[src/rtl/io_map_pkg.sv]
// Shared I/O map for the board key/switch responder.
// Register addresses, widths and KEDGE field offsets used by core and memory decode.
package io_map_pkg;

    localparam int unsigned KEY_BITS = 4;
    localparam int unsigned SW_BITS  = 10;

    localparam logic [31:0] ADDR_KEY   = 32'hF000_0010;
    localparam logic [31:0] ADDR_SW    = 32'hF000_0014;
    localparam logic [31:0] ADDR_KEDGE = 32'hF000_0018;
    localparam logic [31:0] ADDR_SEDGE = 32'hF000_001C;

    localparam int unsigned KEDGE_PRESS_LSB = 0;
    localparam int unsigned KEDGE_OVR_LSB   = KEY_BITS;

endpackage

[src/rtl/debounce_bit.sv]
// Two-flop synchronizer plus stability counter for one raw board pin.
// rise/fall are high in the cycle before the edge that updates deb.
module debounce_bit #(
    parameter int unsigned DEB_CYCLES = 500000
) (
    input  logic clk,
    input  logic reset,
    input  logic raw,
    output logic deb,
    output logic rise,
    output logic fall
);

    localparam int unsigned CW = $clog2(DEB_CYCLES);
    localparam logic [CW-1:0] CNT_MAX = CW'(DEB_CYCLES - 1);

    logic          meta_q;
    logic          s_q;
    logic          deb_q;
    logic          deb_d;
    logic [CW-1:0] cnt_q;
    logic [CW-1:0] cnt_d;

    always_comb begin
        deb_d = deb_q;
        cnt_d = cnt_q;
        if (s_q == deb_q) begin
            cnt_d = '0;
        end else if (cnt_q == CNT_MAX) begin
            deb_d = s_q;
            cnt_d = '0;
        end else begin
            cnt_d = cnt_q + CW'(1);
        end
    end

    always_ff @(posedge clk or negedge reset) begin
        if (!reset) begin
            meta_q <= 1'b0;
            s_q    <= 1'b0;
            deb_q  <= 1'b0;
            cnt_q  <= '0;
        end else begin
            meta_q <= raw;
            s_q    <= meta_q;
            deb_q  <= deb_d;
            cnt_q  <= cnt_d;
        end
    end

    assign deb  = deb_q;
    assign rise = deb_d & ~deb_q;
    assign fall = ~deb_d & deb_q;

endmodule

[src/rtl/key_switch_io.sv]
// Memory-mapped KEY/SW responder: debounced levels plus sticky W1C event registers.
// Reads are combinational on addr; stores to the edge registers clear bits, set wins.
module key_switch_io #(
    parameter int unsigned DBITS          = 32,
    parameter int unsigned KEY_BITS       = io_map_pkg::KEY_BITS,
    parameter int unsigned SW_BITS        = io_map_pkg::SW_BITS,
    parameter int unsigned DEB_CYCLES     = 500000,
    parameter bit          KEY_ACTIVE_LOW = 1'b1,
    parameter logic [DBITS-1:0] ADDR_KEY   = DBITS'(io_map_pkg::ADDR_KEY),
    parameter logic [DBITS-1:0] ADDR_SW    = DBITS'(io_map_pkg::ADDR_SW),
    parameter logic [DBITS-1:0] ADDR_KEDGE = DBITS'(io_map_pkg::ADDR_KEDGE),
    parameter logic [DBITS-1:0] ADDR_SEDGE = DBITS'(io_map_pkg::ADDR_SEDGE)
) (
    input  logic                clk,
    input  logic                reset,
    input  logic [DBITS-1:0]    addr,
    input  logic                wr_en,
    input  logic [DBITS-1:0]    wr_data,
    input  logic [KEY_BITS-1:0] key_in,
    input  logic [SW_BITS-1:0]  sw_in,
    output logic [DBITS-1:0]    rd_data,
    output logic                sel,
    output logic                key_irq
);

    import io_map_pkg::*;

    logic [KEY_BITS-1:0] key_raw;
    logic [KEY_BITS-1:0] key_deb;
    logic [KEY_BITS-1:0] key_rise;
    logic [KEY_BITS-1:0] key_fall;
    logic [SW_BITS-1:0]  sw_deb;
    logic [SW_BITS-1:0]  sw_rise;
    logic [SW_BITS-1:0]  sw_fall;

    logic [KEY_BITS-1:0] press_q, press_d;
    logic [KEY_BITS-1:0] ovr_q, ovr_d;
    logic [SW_BITS-1:0]  sedge_q, sedge_d;
    logic                kedge_wr;
    logic                sedge_wr;
    logic                unused_ok;

    assign key_raw = KEY_ACTIVE_LOW ? ~key_in : key_in;

    for (genvar i = 0; i < KEY_BITS; i++) begin : g_key
        debounce_bit #(.DEB_CYCLES(DEB_CYCLES)) u_deb (
            .clk   (clk),
            .reset (reset),
            .raw   (key_raw[i]),
            .deb   (key_deb[i]),
            .rise  (key_rise[i]),
            .fall  (key_fall[i])
        );
    end

    for (genvar i = 0; i < SW_BITS; i++) begin : g_sw
        debounce_bit #(.DEB_CYCLES(DEB_CYCLES)) u_deb (
            .clk   (clk),
            .reset (reset),
            .raw   (sw_in[i]),
            .deb   (sw_deb[i]),
            .rise  (sw_rise[i]),
            .fall  (sw_fall[i])
        );
    end

    assign kedge_wr = wr_en && (addr == ADDR_KEDGE);
    assign sedge_wr = wr_en && (addr == ADDR_SEDGE);

    // Overrun looks at the press bit before this edge's clear is applied.
    always_comb begin
        press_d = press_q;
        ovr_d   = ovr_q;
        sedge_d = sedge_q;
        if (kedge_wr) begin
            press_d = press_q & ~wr_data[KEDGE_PRESS_LSB +: KEY_BITS];
            ovr_d   = ovr_q & ~wr_data[KEDGE_OVR_LSB +: KEY_BITS];
        end
        if (sedge_wr) begin
            sedge_d = sedge_q & ~wr_data[SW_BITS-1:0];
        end
        ovr_d   = ovr_d | (key_rise & press_q);
        press_d = press_d | key_rise;
        sedge_d = sedge_d | sw_rise | sw_fall;
    end

    always_ff @(posedge clk or negedge reset) begin
        if (!reset) begin
            press_q <= '0;
            ovr_q   <= '0;
            sedge_q <= '0;
        end else begin
            press_q <= press_d;
            ovr_q   <= ovr_d;
            sedge_q <= sedge_d;
        end
    end

    always_comb begin
        rd_data = '0;
        sel     = 1'b0;
        if (addr == ADDR_KEY) begin
            sel                    = 1'b1;
            rd_data[KEY_BITS-1:0]  = key_deb;
        end else if (addr == ADDR_SW) begin
            sel                    = 1'b1;
            rd_data[SW_BITS-1:0]   = sw_deb;
        end else if (addr == ADDR_KEDGE) begin
            sel                                  = 1'b1;
            rd_data[KEDGE_PRESS_LSB +: KEY_BITS] = press_q;
            rd_data[KEDGE_OVR_LSB +: KEY_BITS]   = ovr_q;
        end else if (addr == ADDR_SEDGE) begin
            sel                    = 1'b1;
            rd_data[SW_BITS-1:0]   = sedge_q;
        end
    end

    assign key_irq   = |press_q;
    assign unused_ok = ^{key_fall, wr_data};

endmodule
[config.mk]
export PLATFORM = asap7
export DESIGN_NAME = key_switch_io
export DESIGN_NICKNAME = d
export VERILOG_FILES = /design/src/rtl/io_map_pkg.sv /design/src/rtl/debounce_bit.sv /design/src/rtl/key_switch_io.sv
export SDC_FILE = /design/constraint.sdc
export NUM_CORES = 1
export LEC_CHECK = 0
export BUFFER_PORTS_ARGS = -buffer_cell BUFx4_ASAP7_75t_R
export CAP_MARGIN = 20
export CORE_ASPECT_RATIO = 0.9
export CORE_MARGIN = 3
export CORE_UTILIZATION = 40
export CORNER = BC
export DETAILED_ROUTE_END_ITERATION = 8
export PLACE_DENSITY = 0.57
export SLEW_MARGIN = 40
export SYNTH_ARGS = -nofsm -noshare
export SYNTH_HDL_FRONTEND = slang
export SYNTH_SLANG_ARGS = --single-unit
[constraint.sdc]
# times in ps, capacitances in fF
create_clock -name clk -period 430 [get_ports clk]
set_clock_uncertainty 5 [all_clocks]
set_input_delay 21.5 -clock clk [delete_from_list [all_inputs] [get_ports clk]]
set_output_delay 21.5 -clock clk [all_outputs]
set_load 1 [all_outputs]
* Yosys cells after proc, flatten, opt, wreduce, memory -nomap -nowiden
Index checks and enable logic that the tools add are counted.
** Storage, ports and cells
- Output and inout bits :: 34
- Word-level logic and storage cells :: 237
- Input port bits :: 81
- Register bits :: 326
** Operators by class
- Bitwise operators :: 60
- Add/subtract/negate cells :: 14
- Mux-type cells :: 69
- Equality and inequality tests :: 32
- Reduce and logical (&&, ||, !) cells :: 3
** Operator list (count)
- 19-bit two-way mux :: 28
- 19-bit by 1-bit adder with 19-bit output, second input constant :: 14
- 19-bit == test, second input constant :: 14
- 32-bit == test, second input constant :: 4
- 1-bit two-way mux :: 32
- 10-bit two-way mux :: 3
- 1-bit bitwise AND :: 24
- 1-bit NOT :: 24
- 10-bit OR :: 2
- 1-bit == test :: 14
- 4-bit bitwise AND :: 3
- 4-bit two-way mux :: 3
- 4-bit NOT :: 3
- 10-bit bitwise AND :: 1
- 10-bit NOT :: 1
- 8-bit two-way mux :: 1
- 4-bit OR :: 2
- 6-bit two-way mux :: 1
- 4-bit OR reduction :: 1
- 1-bit logical AND :: 2
- 2-bit two-way mux :: 1

* Longest topological paths before layout
Gate-level depths: netlist of the first run.
- Depth in word-level cells :: 6
- Mapped depth :: 6
- Depth with buffers taken out :: 5

* By module
Synthesis of the first run repeated with hierarchy kept, for this count alone.
** Unflattened totals
- Cells, all modules :: 1683
- Area total of the unflattened synthesis :: 259.232 µm²
** By module, submodules not included
- debounce_bit :: area each 16.971 µm², instances 14, cells an instance 107, seq. area each 8.340 µm²
- key_switch_io :: area each 21.637 µm², instances 1, cells an instance 185, seq. area each 6.823 µm²

* Worst setup path before layout of the first run
No wires, ideal clock.
- Path type :: register to register
- From :: register g_sw[8].u_deb.cnt_q[0]
- To :: register g_sw[8].u_deb.cnt_q[17]
- Arrival time :: 228.4 ps
- Required time :: 410.4 ps
- Buffers on the path :: 1
- Cell stages (with the launch flop) :: 7
- Slack :: 182.0 ps
- Clock period less this slack :: 248.0 ps
- Library setup time :: 14.6 ps
- Cell sequence :: DFFASRHQNx1 -> OR5x1 -> BUFx6f -> OR4x2 -> OR5x1 -> XOR2x2 -> AND2x4
** On the way
- Longest elaborated chain between the ends :: 3
- Elaborated cells on any way between the ends :: 4
- Classes of those cells :: 1 x add/sub; 1 x eq/ne; 2 x mux
** Ends and longest elaborated chain
- start, declared :: RTL line debounce_bit.sv:21 : logic [CW-1:0] cnt_q;
- start signal, assigned :: RTL line debounce_bit.sv:47 : cnt_q <= cnt_d;
- 19-bit by 1-bit adder with 19-bit output / 19-bit == test (equally long branches) :: RTL line debounce_bit.sv:33, debounce_bit.sv:29
- 19-bit two-way mux (*) :: RTL line debounce_bit.sv:29 : end else if (cnt_q == CNT_MAX) begin
- 19-bit two-way mux (*) :: RTL line debounce_bit.sv:27 : if (s_q == deb_q) begin
- net g_sw[8].u_deb.cnt_d[17] :: RTL line debounce_bit.sv:22 : logic [CW-1:0] cnt_d;
The timed path passes the listed nets; every way through them passes the cells marked *.

* Worst setup path in the final report of the first run
Ends and elaborated chain as after synthesis.

==> results of run 1 <==
sequential cells by signal (all words and copies together) (netlist names):
signal	cells
g_sw.u_deb.meta_q	10
g_key.u_deb.s_q	4
press_q	4
g_key.u_deb.cnt_q	76
g_key.u_deb.deb	4
g_sw.u_deb.cnt_q	190
ovr_q	4
sedge_q	10
g_sw.u_deb.deb	10
g_key.u_deb.meta_q	4
g_sw.u_deb.s_q	10
where the power goes:
| group | leakage (nW) | internal [W] | switching, W | total [W] |
|---|---|---|---|---|
| Combinational | 82.5 | 0.0000689 | 0.0000929 | 0.000162 |
| Clock | 7.26 | 0.000464 | 0.000400 | 0.000864 |
| Sequential | 33.7 | 0.000694 | 0.0000207 | 0.000714 |
| Total | 123 | 0.00123 | 0.000513 | 0.00174 |
through the flow:
| step | hold slack [ps] | instance area (um2) | util |
|---|---|---|---|
| 2_1_floorplan | -0.403 | 246 | - |
| 3_3_place_gp | 22.8 | 256 | 0.452 |
| 3_5_place_dp | 19.3 | 257 | 0.453 |
| 4_1_cts | 0.0544 | 271 | 0.479 |
| 6_report | 4.01 | 271 | 0.479 |
| 5_1_grt | 1.19 | 271 | 0.479 |
cell type report:
cell class / count / area [um2] / area share
clock inverters: 5 / 0.437 / 0.00161
tie cells: 348 / 15.2 / 0.0561
well taps: 208 / 6.07 / 0.0223
flip-flops and latches: 326 / 124 / 0.455
clock buffers: 27 / 7.07 / 0.0261
repair buffers: 177 / 15.7 / 0.0579
inverters: 141 / 6.17 / 0.0227
multi-input cells: 972 / 97.1 / 0.358
Yosys cell counts (3+ instances only):
master	count	area, um2
XNOR2x2_ASAP7_75t_R	14	2.25
OR5x1_ASAP7_75t_R	32	3.73
AND5x1_ASAP7_75t_R	15	1.75
OR2x2_ASAP7_75t_R	53	4.64
AND3x1_ASAP7_75t_R	190	16.6
AND3x2_ASAP7_75t_R	3	0.306
AND4x1_ASAP7_75t_R	39	3.98
OR2x4_ASAP7_75t_R	3	0.350
OA21x2_ASAP7_75t_R	18	1.84
AOI21x1_ASAP7_75t_R	3	0.350
INVx1_ASAP7_75t_R	141	6.17
OA211x2_ASAP7_75t_R	5	0.583
OR4x1_ASAP7_75t_R	57	5.82
NOR2x1_ASAP7_75t_R	43	3.76
AO221x1_ASAP7_75t_R	11	1.60
AO32x1_ASAP7_75t_R	8	0.933
BUFx3_ASAP7_75t_R	4	0.350
OA22x2_ASAP7_75t_R	3	0.437
AO21x1_ASAP7_75t_R	13	1.14
BUFx2_ASAP7_75t_R	45	3.28
OR3x4_ASAP7_75t_R	4	0.525
AND2x2_ASAP7_75t_R	80	7.00
NAND2x1_ASAP7_75t_R	162	14.2
OR3x1_ASAP7_75t_R	93	8.14
XOR2x2_ASAP7_75t_R	58	9.30
OAI21x1_ASAP7_75t_R	54	6.30
DFFASRHQNx1_ASAP7_75t_R	326	124
critical path: stages, from the launching register on:
cell,delay [ps]
DFFASRHQNx1_ASAP7_75t_R,54
OR5x1_ASAP7_75t_R,55
OR4x2_ASAP7_75t_R,47
OR5x1_ASAP7_75t_R,46
XOR2x2_ASAP7_75t_R,30
AND2x4_ASAP7_75t_R,13
layer usage:
metal	vias to the layer above	routed length, um
M1	5723	-
M2	8726	1840
M3	551	1990
M4	72	358
M5	0	80
M6	0	0
M7	-	0
worst max path at each step:
| stage | from | endpoint | slack (ps) | cells past startpoint |
|---|---|---|---|---|
| 2_1_floorplan | g_sw[8].u_deb.cnt_q[0] | g_sw[8].u_deb.cnt_q[17] | 182 | 6 |
| 6_report | g_sw[8].u_deb.cnt_q[0] | g_sw[8].u_deb.cnt_q[17] | 165 | 5 |
| 3_5_place_dp | g_sw[8].u_deb.cnt_q[0] | g_sw[8].u_deb.cnt_q[17] | 168 | 5 |
| 5_1_grt | g_sw[8].u_deb.cnt_q[0] | g_sw[8].u_deb.cnt_q[17] | 160 | 5 |
| 4_1_cts | g_sw[8].u_deb.cnt_q[0] | g_sw[8].u_deb.cnt_q[17] | 165 | 5 |
| 3_3_place_gp | g_sw[8].u_deb.cnt_q[0] | g_sw[8].u_deb.cnt_q[17] | 170 | 5 |
cell families after synthesis:
kind of cell | count (synthesis) | share of synthesized area
simple gates | 780 | 0.311
flops | 326 | 0.536
buf+inv | 191 | 0.0431
compound gates | 118 | 0.0589
xor+xnor | 74 | 0.0516
other cells | 2 | 0.000379
==> results_tabular.tex, run 1 <==
\begin{tabular}{lr}
\hline
Metric & Value \\
\hline
\multicolumn{2}{l}{\textbf{Run status}} \\
Outcome & completed \\
\multicolumn{2}{l}{\textbf{Placed design}} \\
HPWL after detailed placement & 3040 um \\
Total of buffers placed on input and output ports & 70 \\
Placed insts & 2071 \\
Pre-CTS worst setup slack & 168 ps \\
Weighted congestion reported at the end of routability-driven placement & 0.543 \\
\multicolumn{2}{l}{\textbf{Setup path}} \\
Internal reg-to-reg setup slack & 165 ps \\
Critical Path Start Type & register \\
Worst EP arrival & 314 ps \\
Sort of element at the end of the critical path & register \\
Worst-path maximum fanout & 8 \\
Worst reg2reg startpoint & g\_sw[8].u\_deb.cnt\_q[0] \\
Count of cells along the worst register-to-register path & 5 \\
Critical path required time & 479 ps \\
Critical R2R Capture & g\_sw[8].u\_deb.cnt\_q[17] \\
Kind of critical path & register to register \\
\multicolumn{2}{l}{\textbf{Route}} \\
Detailed router's first-iteration violation count & 277 \\
Detailed-route DRC error count & 0 \\
Count of nets left with antenna violations after detail routing & 0 \\
Post-detailed-route via-to-cell ratio & 6.84 \\
Routed len/inst & 1.94 um \\
WL final & 4270 um \\
Total number of vias & 15100 \\
Detailed-routing iteration count for the pre-antenna-repair pass & 3 \\
\multicolumn{2}{l}{\textbf{GRT}} \\
M2 track demand over resource & 0.141 \\
Largest net degree at the start of global routing & 65 \\
Total Routing Usage GR & 0.0557 \\
GRT Residual Overflow & 0 \\
Layer carrying the most global-route usage & M2 \\
M4 GRT Util & 0.0166 \\
Via count of the first global-routing pass & 13700 \\
M3 track demand over resource & 0.107 \\
Wire length of the first global-routing pass & 6860 um \\
\multicolumn{2}{l}{\textbf{Timing}} \\
Slew headroom & 0.497 \\
Final setup slack of the worst path & 165 ps \\
RSZ-0062 raised after global routing & false \\
Total count of max-transition violations in the final report & 0 \\
Final worst-path cycle share & 0.617 \\
Number of setup violations in the final report & 0 \\
Clock period minus final worst setup slack & 265 ps \\
Achievable clock frequency & 3770 MHz \\
Transition at the pin with the smallest max-transition slack & 161 ps \\
Total Neg Setup Slack & 0 ps \\
Hold Vio Cnt, Final & 0 \\
\multicolumn{2}{l}{\textbf{Logic synthesis}} \\
Yosys reg bits & 326 \\
Syn Std Cell Area & 231 um2 \\
Synthesis warning total & 1 \\
Fraction of registers with async set or reset after synthesis & 1.00 \\
Per-instance average area after synthesis & 0.155 um2 \\
Share of synthesized area occupied by flip-flops and latches & 0.536 \\
Flip-flop cell with the highest count after synthesis & DFFASRHQNx1\_ASAP7\_75t\_R \\
Synthesized netlist cell count & 1491 \\
Number of different library cells in the post-synthesis netlist & 37 \\
\multicolumn{2}{l}{\textbf{Layout}} \\
Highest-count cells in the layout ignoring fill and taps & DFFASRHQNx1\_ASAP7\_75t\_R, TIEHIx1\_ASAP7\_75t\_R, AND3x1\_ASAP7\_75t\_R, NAND2x1\_ASAP7\_75t\_R, INVx1\_ASAP7\_75t\_R \\
Signed area change from the synthesized netlist to the final layout & 17.6\% \\
Number of fillers in the final layout & 3003 \\
Share of layout cells above drive strength 1 & 0.227 \\
Non-filler instance count after layout & 2204 \\
Number of nets in the finished design & 2065 \\
Number of antenna diodes & 0 \\
\multicolumn{2}{l}{\textbf{Pwr}} \\
Overall Power & 0.00174 W \\
Leak pwr & 123 nW \\
PwrDens & 6410 nW/um2 \\
Maximum vdd ir drop & 3660 uV \\
\multicolumn{2}{l}{\textbf{Hold path}} \\
Class of the worst hold path & input pin to register \\
Critical hold path startpoint & wr\_data[7] \\
Hold Crit Depth & 5 \\
End point of the worst hold path & ovr\_q[3] \\
\multicolumn{2}{l}{\textbf{Die}} \\
CORE AREA & 566 um2 \\
Num rows & 83 \\
Die extent in x & 31.3 um \\
Vert. Die Dim & 28.8 um \\
Initial Utilization & 0.407 \\
Total Die Area & 901 um2 \\
Number of top-level pins & 115 \\
\multicolumn{2}{l}{\textbf{Clocking}} \\
H-tree lvl count & 1 \\
Root buf cell & BUFx8\_ASAP7\_75t\_R \\
CTS Buffer Depth & 3 \\
Setup fix buffers added after clock tree synthesis & 0 \\
Post-cts hold buffer count & 101 \\
Reg clk slew, reported paths & 14 ps \\
Number of CTS-inserted buffers & 18 \\
CTS Sinks & 326 \\
Worst-skew pair later-pin latency & 69 ps \\
TritonCTS clock tree & built \\
Number of gates given a new drive strength after cts & 0 \\
\multicolumn{2}{l}{\textbf{Run}} \\
Max cap viols & 0 \\
\hline
\end{tabular}
(Power assumes the default switching activity.)
==> inputs of run 2 (changes only) <==
--- a/config.mk
+++ b/config.mk
@@ -5,6 +5,7 @@
 export SDC_FILE = /design/constraint.sdc
 export NUM_CORES = 1
 export LEC_CHECK = 0
+export ABC_AREA = 1
 export BUFFER_PORTS_ARGS = -buffer_cell BUFx4_ASAP7_75t_R
 export CAP_MARGIN = 20
 export CORE_ASPECT_RATIO = 0.9
@@ -12,7 +13,7 @@
 export CORE_UTILIZATION = 40
 export CORNER = BC
 export DETAILED_ROUTE_END_ITERATION = 8
-export PLACE_DENSITY = 0.57
+export PLACE_DENSITY = 0.56
 export SLEW_MARGIN = 40
 export SYNTH_ARGS = -nofsm -noshare
 export SYNTH_HDL_FRONTEND = slang
==> constraint.sdc (replaced) <==
# times in ps, capacitances in fF
create_clock -name clk -period 250 [get_ports clk]
set_clock_uncertainty 5 [all_clocks]
set_input_delay 12.5 -clock clk [delete_from_list [all_inputs] [get_ports clk]]
set_output_delay 12.5 -clock clk [all_outputs]
set_load 1 [all_outputs]
==> run 2 against run 1 <==
Compared with the run above:
- area after synthesis up 16%
- via count rose by 16%
- routed wire length increased by 16%
- critical path type is now input pin to output pin
- highest routed layer unchanged
==> results_tabular.tex, run 2 <==
\begin{tabular}{lr}
\hline
Metric & Value \\
\hline
\multicolumn{2}{l}{\textbf{Logic synthesis}} \\
Top cell type's share of synthesized area & 0.463 (-0.0723) \\
Flip-flop cell with the highest count after synthesis & DFFASRHQNx1\_ASAP7\_75t\_R \\
Number of different library cells in the post-synthesis netlist & 38 (+2.7\%) \\
Most frequent cells after synthesis & DFFASRHQNx1\_ASAP7\_75t\_R, INVx1\_ASAP7\_75t\_R, NAND2x1\_ASAP7\_75t\_R \\
Synthesized netlist cell count & 1908 (+28\%) \\
Leading area contributor after synthesis & DFFASRHQNx1\_ASAP7\_75t\_R \\
Most instantiated library cell after synthesis & DFFASRHQNx1\_ASAP7\_75t\_R \\
Per-instance average area after synthesis & 0.140 um2 (-9.7\%) \\
Share of synthesized area occupied by flip-flops and latches & 0.463 (-0.0723) \\
Fraction of registers with async set or reset after synthesis & 1.00 (unchanged) \\
Synthesis warning total & 1 (unchanged) \\
Syn Std Cell Area & 267 um2 (+16\%) \\
Yosys reg bits & 326 (unchanged) \\
Synth area leaders & DFFASRHQNx1\_ASAP7\_75t\_R, NAND2x1\_ASAP7\_75t\_R, NOR2x1\_ASAP7\_75t\_R \\
\multicolumn{2}{l}{\textbf{Setup path}} \\
Worst EP arrival & 204 ps (-110 ps) \\
Gate family responsible for the most delay along the worst path & simple AND/OR/NAND/NOR gates \\
Slowest stage cell, crit path & NOR3x2\_ASAP7\_75t\_R \\
Slowest Stage Delay on Critical Path & 37 ps (-18 ps) \\
Sort of element at the end of the critical path & output pin \\
Worst-path maximum fanout & 9 (+1) \\
Kind of critical path & input pin to output pin \\
Critical path required time & 233 ps (-246 ps) \\
Cell depth of the worst setup path & 11 (+6) \\
Critical Path Start Type & input pin \\
Critical path cell sequence & BUFx4 -> INVx1 -> NOR2x1 -> NAND2x1 -> INVx1 -> NAND2x1 -> NOR3x2 -> INVx4 -> OAI21x1 -> OAI21x1 -> BUFx4 \\
Count of cells along the worst register-to-register path & 9 (+4) \\
Buffers and inverters on the worst path & 5 (+5) \\
\multicolumn{2}{l}{\textbf{Hold path}} \\
Hold Crit Depth & 7 (+2) \\
Class of the worst hold path & input pin to register \\
\multicolumn{2}{l}{\textbf{Layout}} \\
Number of nets in the finished design & 2543 (+23\%) \\
Non-filler instance count after layout & 2695 (+22\%) \\
Area of all placed cells without fillers & 312 um2 (+15\%) \\
Highest-count cells in the layout ignoring fill and taps & DFFASRHQNx1\_ASAP7\_75t\_R, TIEHIx1\_ASAP7\_75t\_R, INVx1\_ASAP7\_75t\_R, NAND2x1\_ASAP7\_75t\_R, NOR2x1\_ASAP7\_75t\_R \\
Register Area & 124 um2 (unchanged) \\
Signed area change from the synthesized netlist to the final layout & 17.1\% \\
Most flop-heavy register & g\_sw.u\_deb.cnt\_q \\
Number of fillers in the final layout & 3488 (+16\%) \\
Largest registers & g\_sw.u\_deb.cnt\_q (190), g\_key.u\_deb.cnt\_q (76) \\
Number of antenna diodes & 0 (unchanged) \\
Share of layout cells above drive strength 1 & 0.195 (-0.0324) \\
Number of flip-flops in the largest register & 190 (unchanged) \\
Area of combinational cells with multiple inputs & 127 um2 (+31\%) \\
\multicolumn{2}{l}{\textbf{Die}} \\
Die extent in x & 33.2 um (+6.1\%) \\
Vert. Die Dim & 30.5 um (+6.0\%) \\
Num rows & 89 (+7.2\%) \\
CORE AREA & 653 um2 (+15\%) \\
Number of top-level pins & 115 (unchanged) \\
Initial Utilization & 0.409 (+0.00127) \\
Total Die Area & 1010 um2 (+12\%) \\
\multicolumn{2}{l}{\textbf{Route}} \\
Routed len/inst & 1.83 um (-5.3\%) \\
Detailed router's first-iteration violation count & 335 (+21\%) \\
Total number of vias & 17500 (+16\%) \\
Detailed-route DRC error count & 0 (unchanged) \\
Count of nets left with antenna violations after detail routing & 0 (unchanged) \\
Post-detailed-route via-to-cell ratio & 6.48 (-5.3\%) \\
Detailed-routing iteration count for the pre-antenna-repair pass & 6 (+3) \\
WL final & 4940 um (+16\%) \\
\multicolumn{2}{l}{\textbf{Pwr}} \\
PwrDens & 9630 nW/um2 (+50\%) \\
Leak pwr & 145 nW (+18\%) \\
Maximum vdd ir drop & 8600 uV (+130\%) \\
Overall Power & 0.00301 W (+73\%) \\
\multicolumn{2}{l}{\textbf{Clocking}} \\
CTS Sinks & 326 (unchanged) \\
Worst-skew pair later-pin latency & 72 ps (+3 ps) \\
TritonCTS clock tree & built \\
Root buf cell & BUFx8\_ASAP7\_75t\_R \\
H-tree lvl count & 1 (unchanged) \\
CTS Buffer Depth & 3 (unchanged) \\
Number of CTS-inserted buffers & 19 (+1) \\
Reg clk slew, reported paths & 13 ps (about the same) \\
\multicolumn{2}{l}{\textbf{GRT}} \\
Total Routing Usage GR & 0.0577 (+0.00201) \\
Largest net degree at the start of global routing & 62 (-4.6\%) \\
Via count of the first global-routing pass & 16100 (+17\%) \\
Wire length of the first global-routing pass & 7990 um (+16\%) \\
GRT Residual Overflow & 0 (unchanged) \\
\multicolumn{2}{l}{\textbf{Timing}} \\
RSZ-0062 raised after global routing & false \\
Clock period minus final worst setup slack & 222 ps \\
Total count of max-transition violations in the final report & 0 (unchanged) \\
Hold Vio Cnt, Final & 0 (unchanged) \\
Achievable clock frequency & 4510 MHz \\
Transition at the pin with the smallest max-transition slack & 106 ps (-55.3 ps) \\
Number of setup violations in the final report & 0 (unchanged) \\
Final worst-path cycle share & 0.887 \\
Slew headroom & 0.670 (+0.173) \\
Total Neg Setup Slack & 0 ps (unchanged) \\
\multicolumn{2}{l}{\textbf{Run status}} \\
Outcome & completed \\
\multicolumn{2}{l}{\textbf{Run}} \\
Max cap viols & 0 (unchanged) \\
\multicolumn{2}{l}{\textbf{Placed design}} \\
Weighted congestion reported at the end of routability-driven placement & 0.544 (about the same) \\
Placed insts & 2522 (+22\%) \\
HPWL after detailed placement & 3680 um (+21\%) \\
Total cell area at the placement stage & 294 um2 (+15\%) \\
Total of buffers placed on input and output ports & 70 (unchanged) \\
\hline
\end{tabular}
## run 2: cell count changes after synthesis, sizes merged, moves of 30 or more
cell and change:
AO21 +53, OR2 -42, NOR2 +186, AOI21 +76, NAND2 +98, OR5 -30
INV +169, NAND3 +47, OR3 -93
## run 2: per-layer routing
metal / routed length [um] / track usage
M6: 0 / 0
M7: 0 / 0
M3: 2360 / 0.114
M5: 206 / 0.0143
M2: 2070 / 0.142
M4: 300 / 0.0111
## run 2: worst register-to-register path: stages, from the launching register on
cell	delay [ps]
DFFASRHQNx1_ASAP7_75t_R	53
NOR2x2_ASAP7_75t_R	14
AND2x4_ASAP7_75t_R	18
NAND2x2_ASAP7_75t_R	17
NOR2x2_ASAP7_75t_R	13
NAND2x1_ASAP7_75t_R	18
NOR2x2_ASAP7_75t_R	20
NOR2x2_ASAP7_75t_R	18
INVx4_ASAP7_75t_R	14
AOI21x1_ASAP7_75t_R	15
## run 2: kinds of logic after synthesis
family | share of synthesized area
other | 0.000328
xor gates and xnor gates | 0.0240
AOI/OAI and AO/OA | 0.102
DFF | 0.463
and+or+nand+nor | 0.349
buffers and inverters | 0.0611
## run 2: area by class of cell
class	instances	share of cell area
inverter	310	0.0442
clock inverter	5	0.00154
tap	223	0.0208
clock buffer	26	0.0219
sequential	326	0.396
tie	348	0.0487
timing repair buffer	221	0.0614
multi-input combinational	1236	0.406
## run 2: worst paths after layout
| kind | slack (ps) | to | startpoint |
|---|---|---|---|
| setup / recovery | 28 | rd_data[3] | addr[4] |
| hold / removal | 3 | sedge_q[5] | wr_data[5] |
| setup reg to reg | 29 | g_key[3].u_deb.cnt_q[18] | g_key[3].u_deb.cnt_q[0] |
| hold reg to reg | 24 | g_sw[2].u_deb.s_q | g_sw[2].u_deb.meta_q |
| max in group asynchronous | 151 | g_sw[3].u_deb.cnt_q[16] | reset |
| min in group asynchronous | 8 | g_sw[9].u_deb.cnt_q[10] | reset |
## run 2: repair_timing
| item | CTS | global route |
|---|---|---|
| hold buffers | 140 | 1 |
| gates resized for setup | 0 | 0 |
| endpoints found under the hold margin | 116 | 4 |
| endpoints found under the setup margin | 0 | 0 |
| setup buffers | 0 | 0 |
## run 2: per-stage QoR
| stage | util | setup WS [ps] | hold WS [ps] |
|---|---|---|---|
| after floorplan | - | 47.9 | -9.40 |
| final | 0.479 | 28.3 | 2.83 |
| after global placement | 0.451 | 28.5 | 13.8 |
| after detailed placement | 0.451 | 28.3 | 13.9 |
| after CTS | 0.478 | 28.3 | 0.0584 |
| after global routing | 0.479 | 19.2 | 0.805 |
## run 2: report_power, final
group | internal, W | switching (W) | total (W)
Clock | 0.000781 | 0.000705 | 0.00149
Sequential | 0.00120 | 0.0000255 | 0.00122
Combinational | 0.000113 | 0.000186 | 0.000300
Total | 0.00209 | 0.000917 | 0.00301
==> inputs of run 3 (changes only) <==
--- a/config.mk
+++ b/config.mk
@@ -13,6 +13,7 @@
 export CORE_UTILIZATION = 40
 export CORNER = BC
 export DETAILED_ROUTE_END_ITERATION = 8
+export GPL_ROUTABILITY_DRIVEN = 0
 export PLACE_DENSITY = 0.56
 export SLEW_MARGIN = 40
 export SYNTH_ARGS = -nofsm -noshare
==> constraint.sdc (replaced) <==
# times in ps, capacitances in fF
create_clock -name clk -period 250 [get_ports clk]
set_clock_uncertainty 5 [all_clocks]
set_input_delay 50 -clock clk [delete_from_list [all_inputs] [get_ports clk]]
set_output_delay 50 -clock clk [all_outputs]
set_load 1 [all_outputs]
==> run 3 against run 2 <==
Compared with the run above:
- the flow now finishes with violations (setup timing)
- sequential power is essentially flat
- global-route usage hardly changed
- count of clock-buffer cells in the layout is 5 higher
- combinational power is 5% lower
- setup slack lost 43 ps
- clock power grew 8%
- sequential cell count stayed put
- cell area rose by 0.12%
- maximum frequency is 16% lower
- largest cell class unchanged
- critical path depth unchanged
- die area is the same
- sequential share of layout area is essentially flat
==> results_tabular.tex, run 3 (same netlist as run 2, synthesis figures left out) <==
\begin{tabular}{lr}
\hline
Metric & Value \\
\hline
\multicolumn{2}{l}{\textbf{Clocking}} \\
Number of CTS-inserted buffers & 20 (+1) \\
Reg clk slew, reported paths & 13 ps (about the same) \\
Worst-skew pair later-pin latency & 71 ps (about the same) \\
TritonCTS clock tree & built \\
CTS Buffer Depth & 3 (unchanged) \\
Root buf cell & BUFx8\_ASAP7\_75t\_R \\
H-tree lvl count & 1 (unchanged) \\
CTS Sinks & 326 (unchanged) \\
\multicolumn{2}{l}{\textbf{Timing}} \\
Slew headroom & 0.520 (-0.150) \\
Final worst-path cycle share & 1.06 (+0.173) \\
RSZ-0062 raised after global routing & true \\
Fin Hold WS & 4.11 ps (+1.28 ps) \\
Clock period minus final worst setup slack & 265 ps (+43.3 ps) \\
Achievable clock frequency & 3770 MHz (-16\%) \\
Final setup slack of the worst path & -15.0 ps (-43.3 ps) \\
Hold Vio Cnt, Final & 0 (unchanged) \\
Total count of max-transition violations in the final report & 0 (unchanged) \\
Transition at the pin with the smallest max-transition slack & 154 ps (+47.9 ps) \\
Number of setup violations in the final report & 11 (+11) \\
\multicolumn{2}{l}{\textbf{Die}} \\
Number of top-level pins & 115 (unchanged) \\
Vert. Die Dim & 30.5 um (unchanged) \\
CORE AREA & 653 um2 (unchanged) \\
Total Die Area & 1010 um2 (unchanged) \\
Die extent in x & 33.2 um (unchanged) \\
Num rows & 89 (unchanged) \\
Initial Utilization & 0.409 (unchanged) \\
\multicolumn{2}{l}{\textbf{Placed design}} \\
HPWL after detailed placement & 3760 um (+2.2\%) \\
Placed insts & 2536 (+0.56\%) \\
Total cell area at the placement stage & 296 um2 (+0.57\%) \\
Total of buffers placed on input and output ports & 70 (unchanged) \\
\multicolumn{2}{l}{\textbf{Route}} \\
Count of nets left with antenna violations after detail routing & 0 (unchanged) \\
Detailed router's first-iteration violation count & 382 (+14\%) \\
Post-detailed-route via-to-cell ratio & 6.53 (+0.82\%) \\
Detailed-routing iteration count for the pre-antenna-repair pass & 4 (-2) \\
Detailed-route DRC error count & 0 (unchanged) \\
Routed len/inst & 1.88 um (+2.2\%) \\
WL final & 4940 um (about the same) \\
Total number of vias & 17200 (-1.5\%) \\
\multicolumn{2}{l}{\textbf{Pwr}} \\
Maximum vdd ir drop & 10400 uV (+20\%) \\
PwrDens & 9980 nW/um2 (+3.6\%) \\
Leak pwr & 149 nW (+2.7\%) \\
\multicolumn{2}{l}{\textbf{Setup path}} \\
Worst reg2reg startpoint & g\_key[1].u\_deb.cnt\_q[0] \\
Worst-path maximum fanout & 5 (-4) \\
Critical path required time & 195 ps (-38 ps) \\
Critical Path Start Type & input pin \\
Worst EP arrival & 210 ps (+6 ps) \\
Sort of element at the end of the critical path & output pin \\
Kind of critical path & input pin to output pin \\
Start point of the critical path & addr[23] \\
\multicolumn{2}{l}{\textbf{Layout}} \\
Non-filler instance count after layout & 2634 (-2.3\%) \\
Number of flip-flops in the largest register & 190 (unchanged) \\
Share of layout cells above drive strength 1 & 0.187 (-0.00711) \\
Signed area change from the synthesized netlist to the final layout & 17.2\% \\
Highest-count cells in the layout ignoring fill and taps & DFFASRHQNx1\_ASAP7\_75t\_R, TIEHIx1\_ASAP7\_75t\_R, INVx1\_ASAP7\_75t\_R, NAND2x1\_ASAP7\_75t\_R, AND3x1\_ASAP7\_75t\_R \\
Number of nets in the finished design & 2479 (-2.5\%) \\
Area of all placed cells without fillers & 313 um2 (+0.12\%) \\
Largest registers & g\_sw.u\_deb.cnt\_q (190), g\_key.u\_deb.cnt\_q (76) \\
Layout Utilization & 0.479 (+0.000581) \\
Number of antenna diodes & 0 (unchanged) \\
Most flop-heavy register & g\_sw.u\_deb.cnt\_q \\
\multicolumn{2}{l}{\textbf{GRT}} \\
GRT Residual Overflow & 0 (unchanged) \\
Largest net degree at the start of global routing & 75 (+21\%) \\
Via count of the first global-routing pass & 16000 (-0.68\%) \\
Wire length of the first global-routing pass & 8040 um (+0.64\%) \\
Total Routing Usage GR & 0.0579 (+0.000264) \\
\multicolumn{2}{l}{\textbf{Hold path}} \\
Class of the worst hold path & input pin to asynchronous set/reset pin \\
\multicolumn{2}{l}{\textbf{Run status}} \\
Violations in the final reports & setup timing \\
Outcome & complete, but fails checks \\
\multicolumn{2}{l}{\textbf{Run}} \\
Max cap viols & 0 (unchanged) \\
\hline
\end{tabular}
run 3: path summary, 6_finish.rpt:
check / end / slack [ps] / cells past startpoint
min reg2reg: g_key[1].u_deb.s_q / 22 / 1
min: g_key[0].u_deb.cnt_q[1] / 4 / 3
min in group clk: sedge_q[9] / 4 / 3
max: rd_data[1] / -15 / 11
max reg2reg: g_key[1].u_deb.cnt_q[5] / 26 / 9
max in group asynchronous: g_sw[9].u_deb.cnt_q[9] / 175 / 3
run 3: report_power, final:
group / leakage [nW] / switching, W / internal, W
Combinational: 107 / 0.000185 / 0.0000993
Sequential: 33.8 / 0.0000257 / 0.00120
Clock: 8.11 / 0.000728 / 0.000883
Total: 149 / 0.000939 / 0.00218
run 3: routing by layer:
metal | track usage | wire [um] | share of wire
M4 | 0.0107 | 272 | 0.055
M5 | 0.0136 | 192 | 0.039
M7 | 0 | 0 | 0
M3 | 0.115 | 2380 | 0.48
M2 | 0.143 | 2100 | 0.42
M6 | 0 | 0 | 0
run 3: worst max-delay path, stage by stage:
cell,delay (ps)
BUFx12f_ASAP7_75t_R,10
NOR2x2_ASAP7_75t_R,6
NAND2x1_ASAP7_75t_R,10
NOR2x1_ASAP7_75t_R,11
NAND2x2_ASAP7_75t_R,17
BUFx6f_ASAP7_75t_R,18
NOR3x2_ASAP7_75t_R,17
BUFx3_ASAP7_75t_R,21
NOR3x1_ASAP7_75t_R,11
OAI21x1_ASAP7_75t_R,11
BUFx4f_ASAP7_75t_R,15
run 3: what timing repair did:
action / 4_1_cts / 5_1_grt
resized for setup: 73 / 9
pin swaps: 40 / 20
hold buffers: 48 / 1
setup buffers: 10 / 5
cloned: 0 / 0
setup endpoints to repair: 12 / 12
endpoints found under the hold margin: 53 / 1
run 3: final cells by class:
cell class	instances	area, um2
Clock buffer	31	7.77
Clock inverter	4	0.758
Fill cell	3458	340
Inverter	310	13.8
Multi-Input combinational cell	1236	129
Sequential cell	326	124
Tap cell	223	6.50
Tie cell	348	15.2
Timing Repair Buffer	156	16.2
run 3: stage by stage:
step | total power (W) | TNS, ps | worst slack, ps
floorplan | 0.00142 | 0 | 16.9
global placement | 0.00151 | -339 | -30.2
detailed placement | 0.00151 | -351 | -30.7
CTS | 0.00316 | -144 | -16.9
global route | 0.00323 | -204 | -23.0
finish | 0.00312 | -115 | -15.0
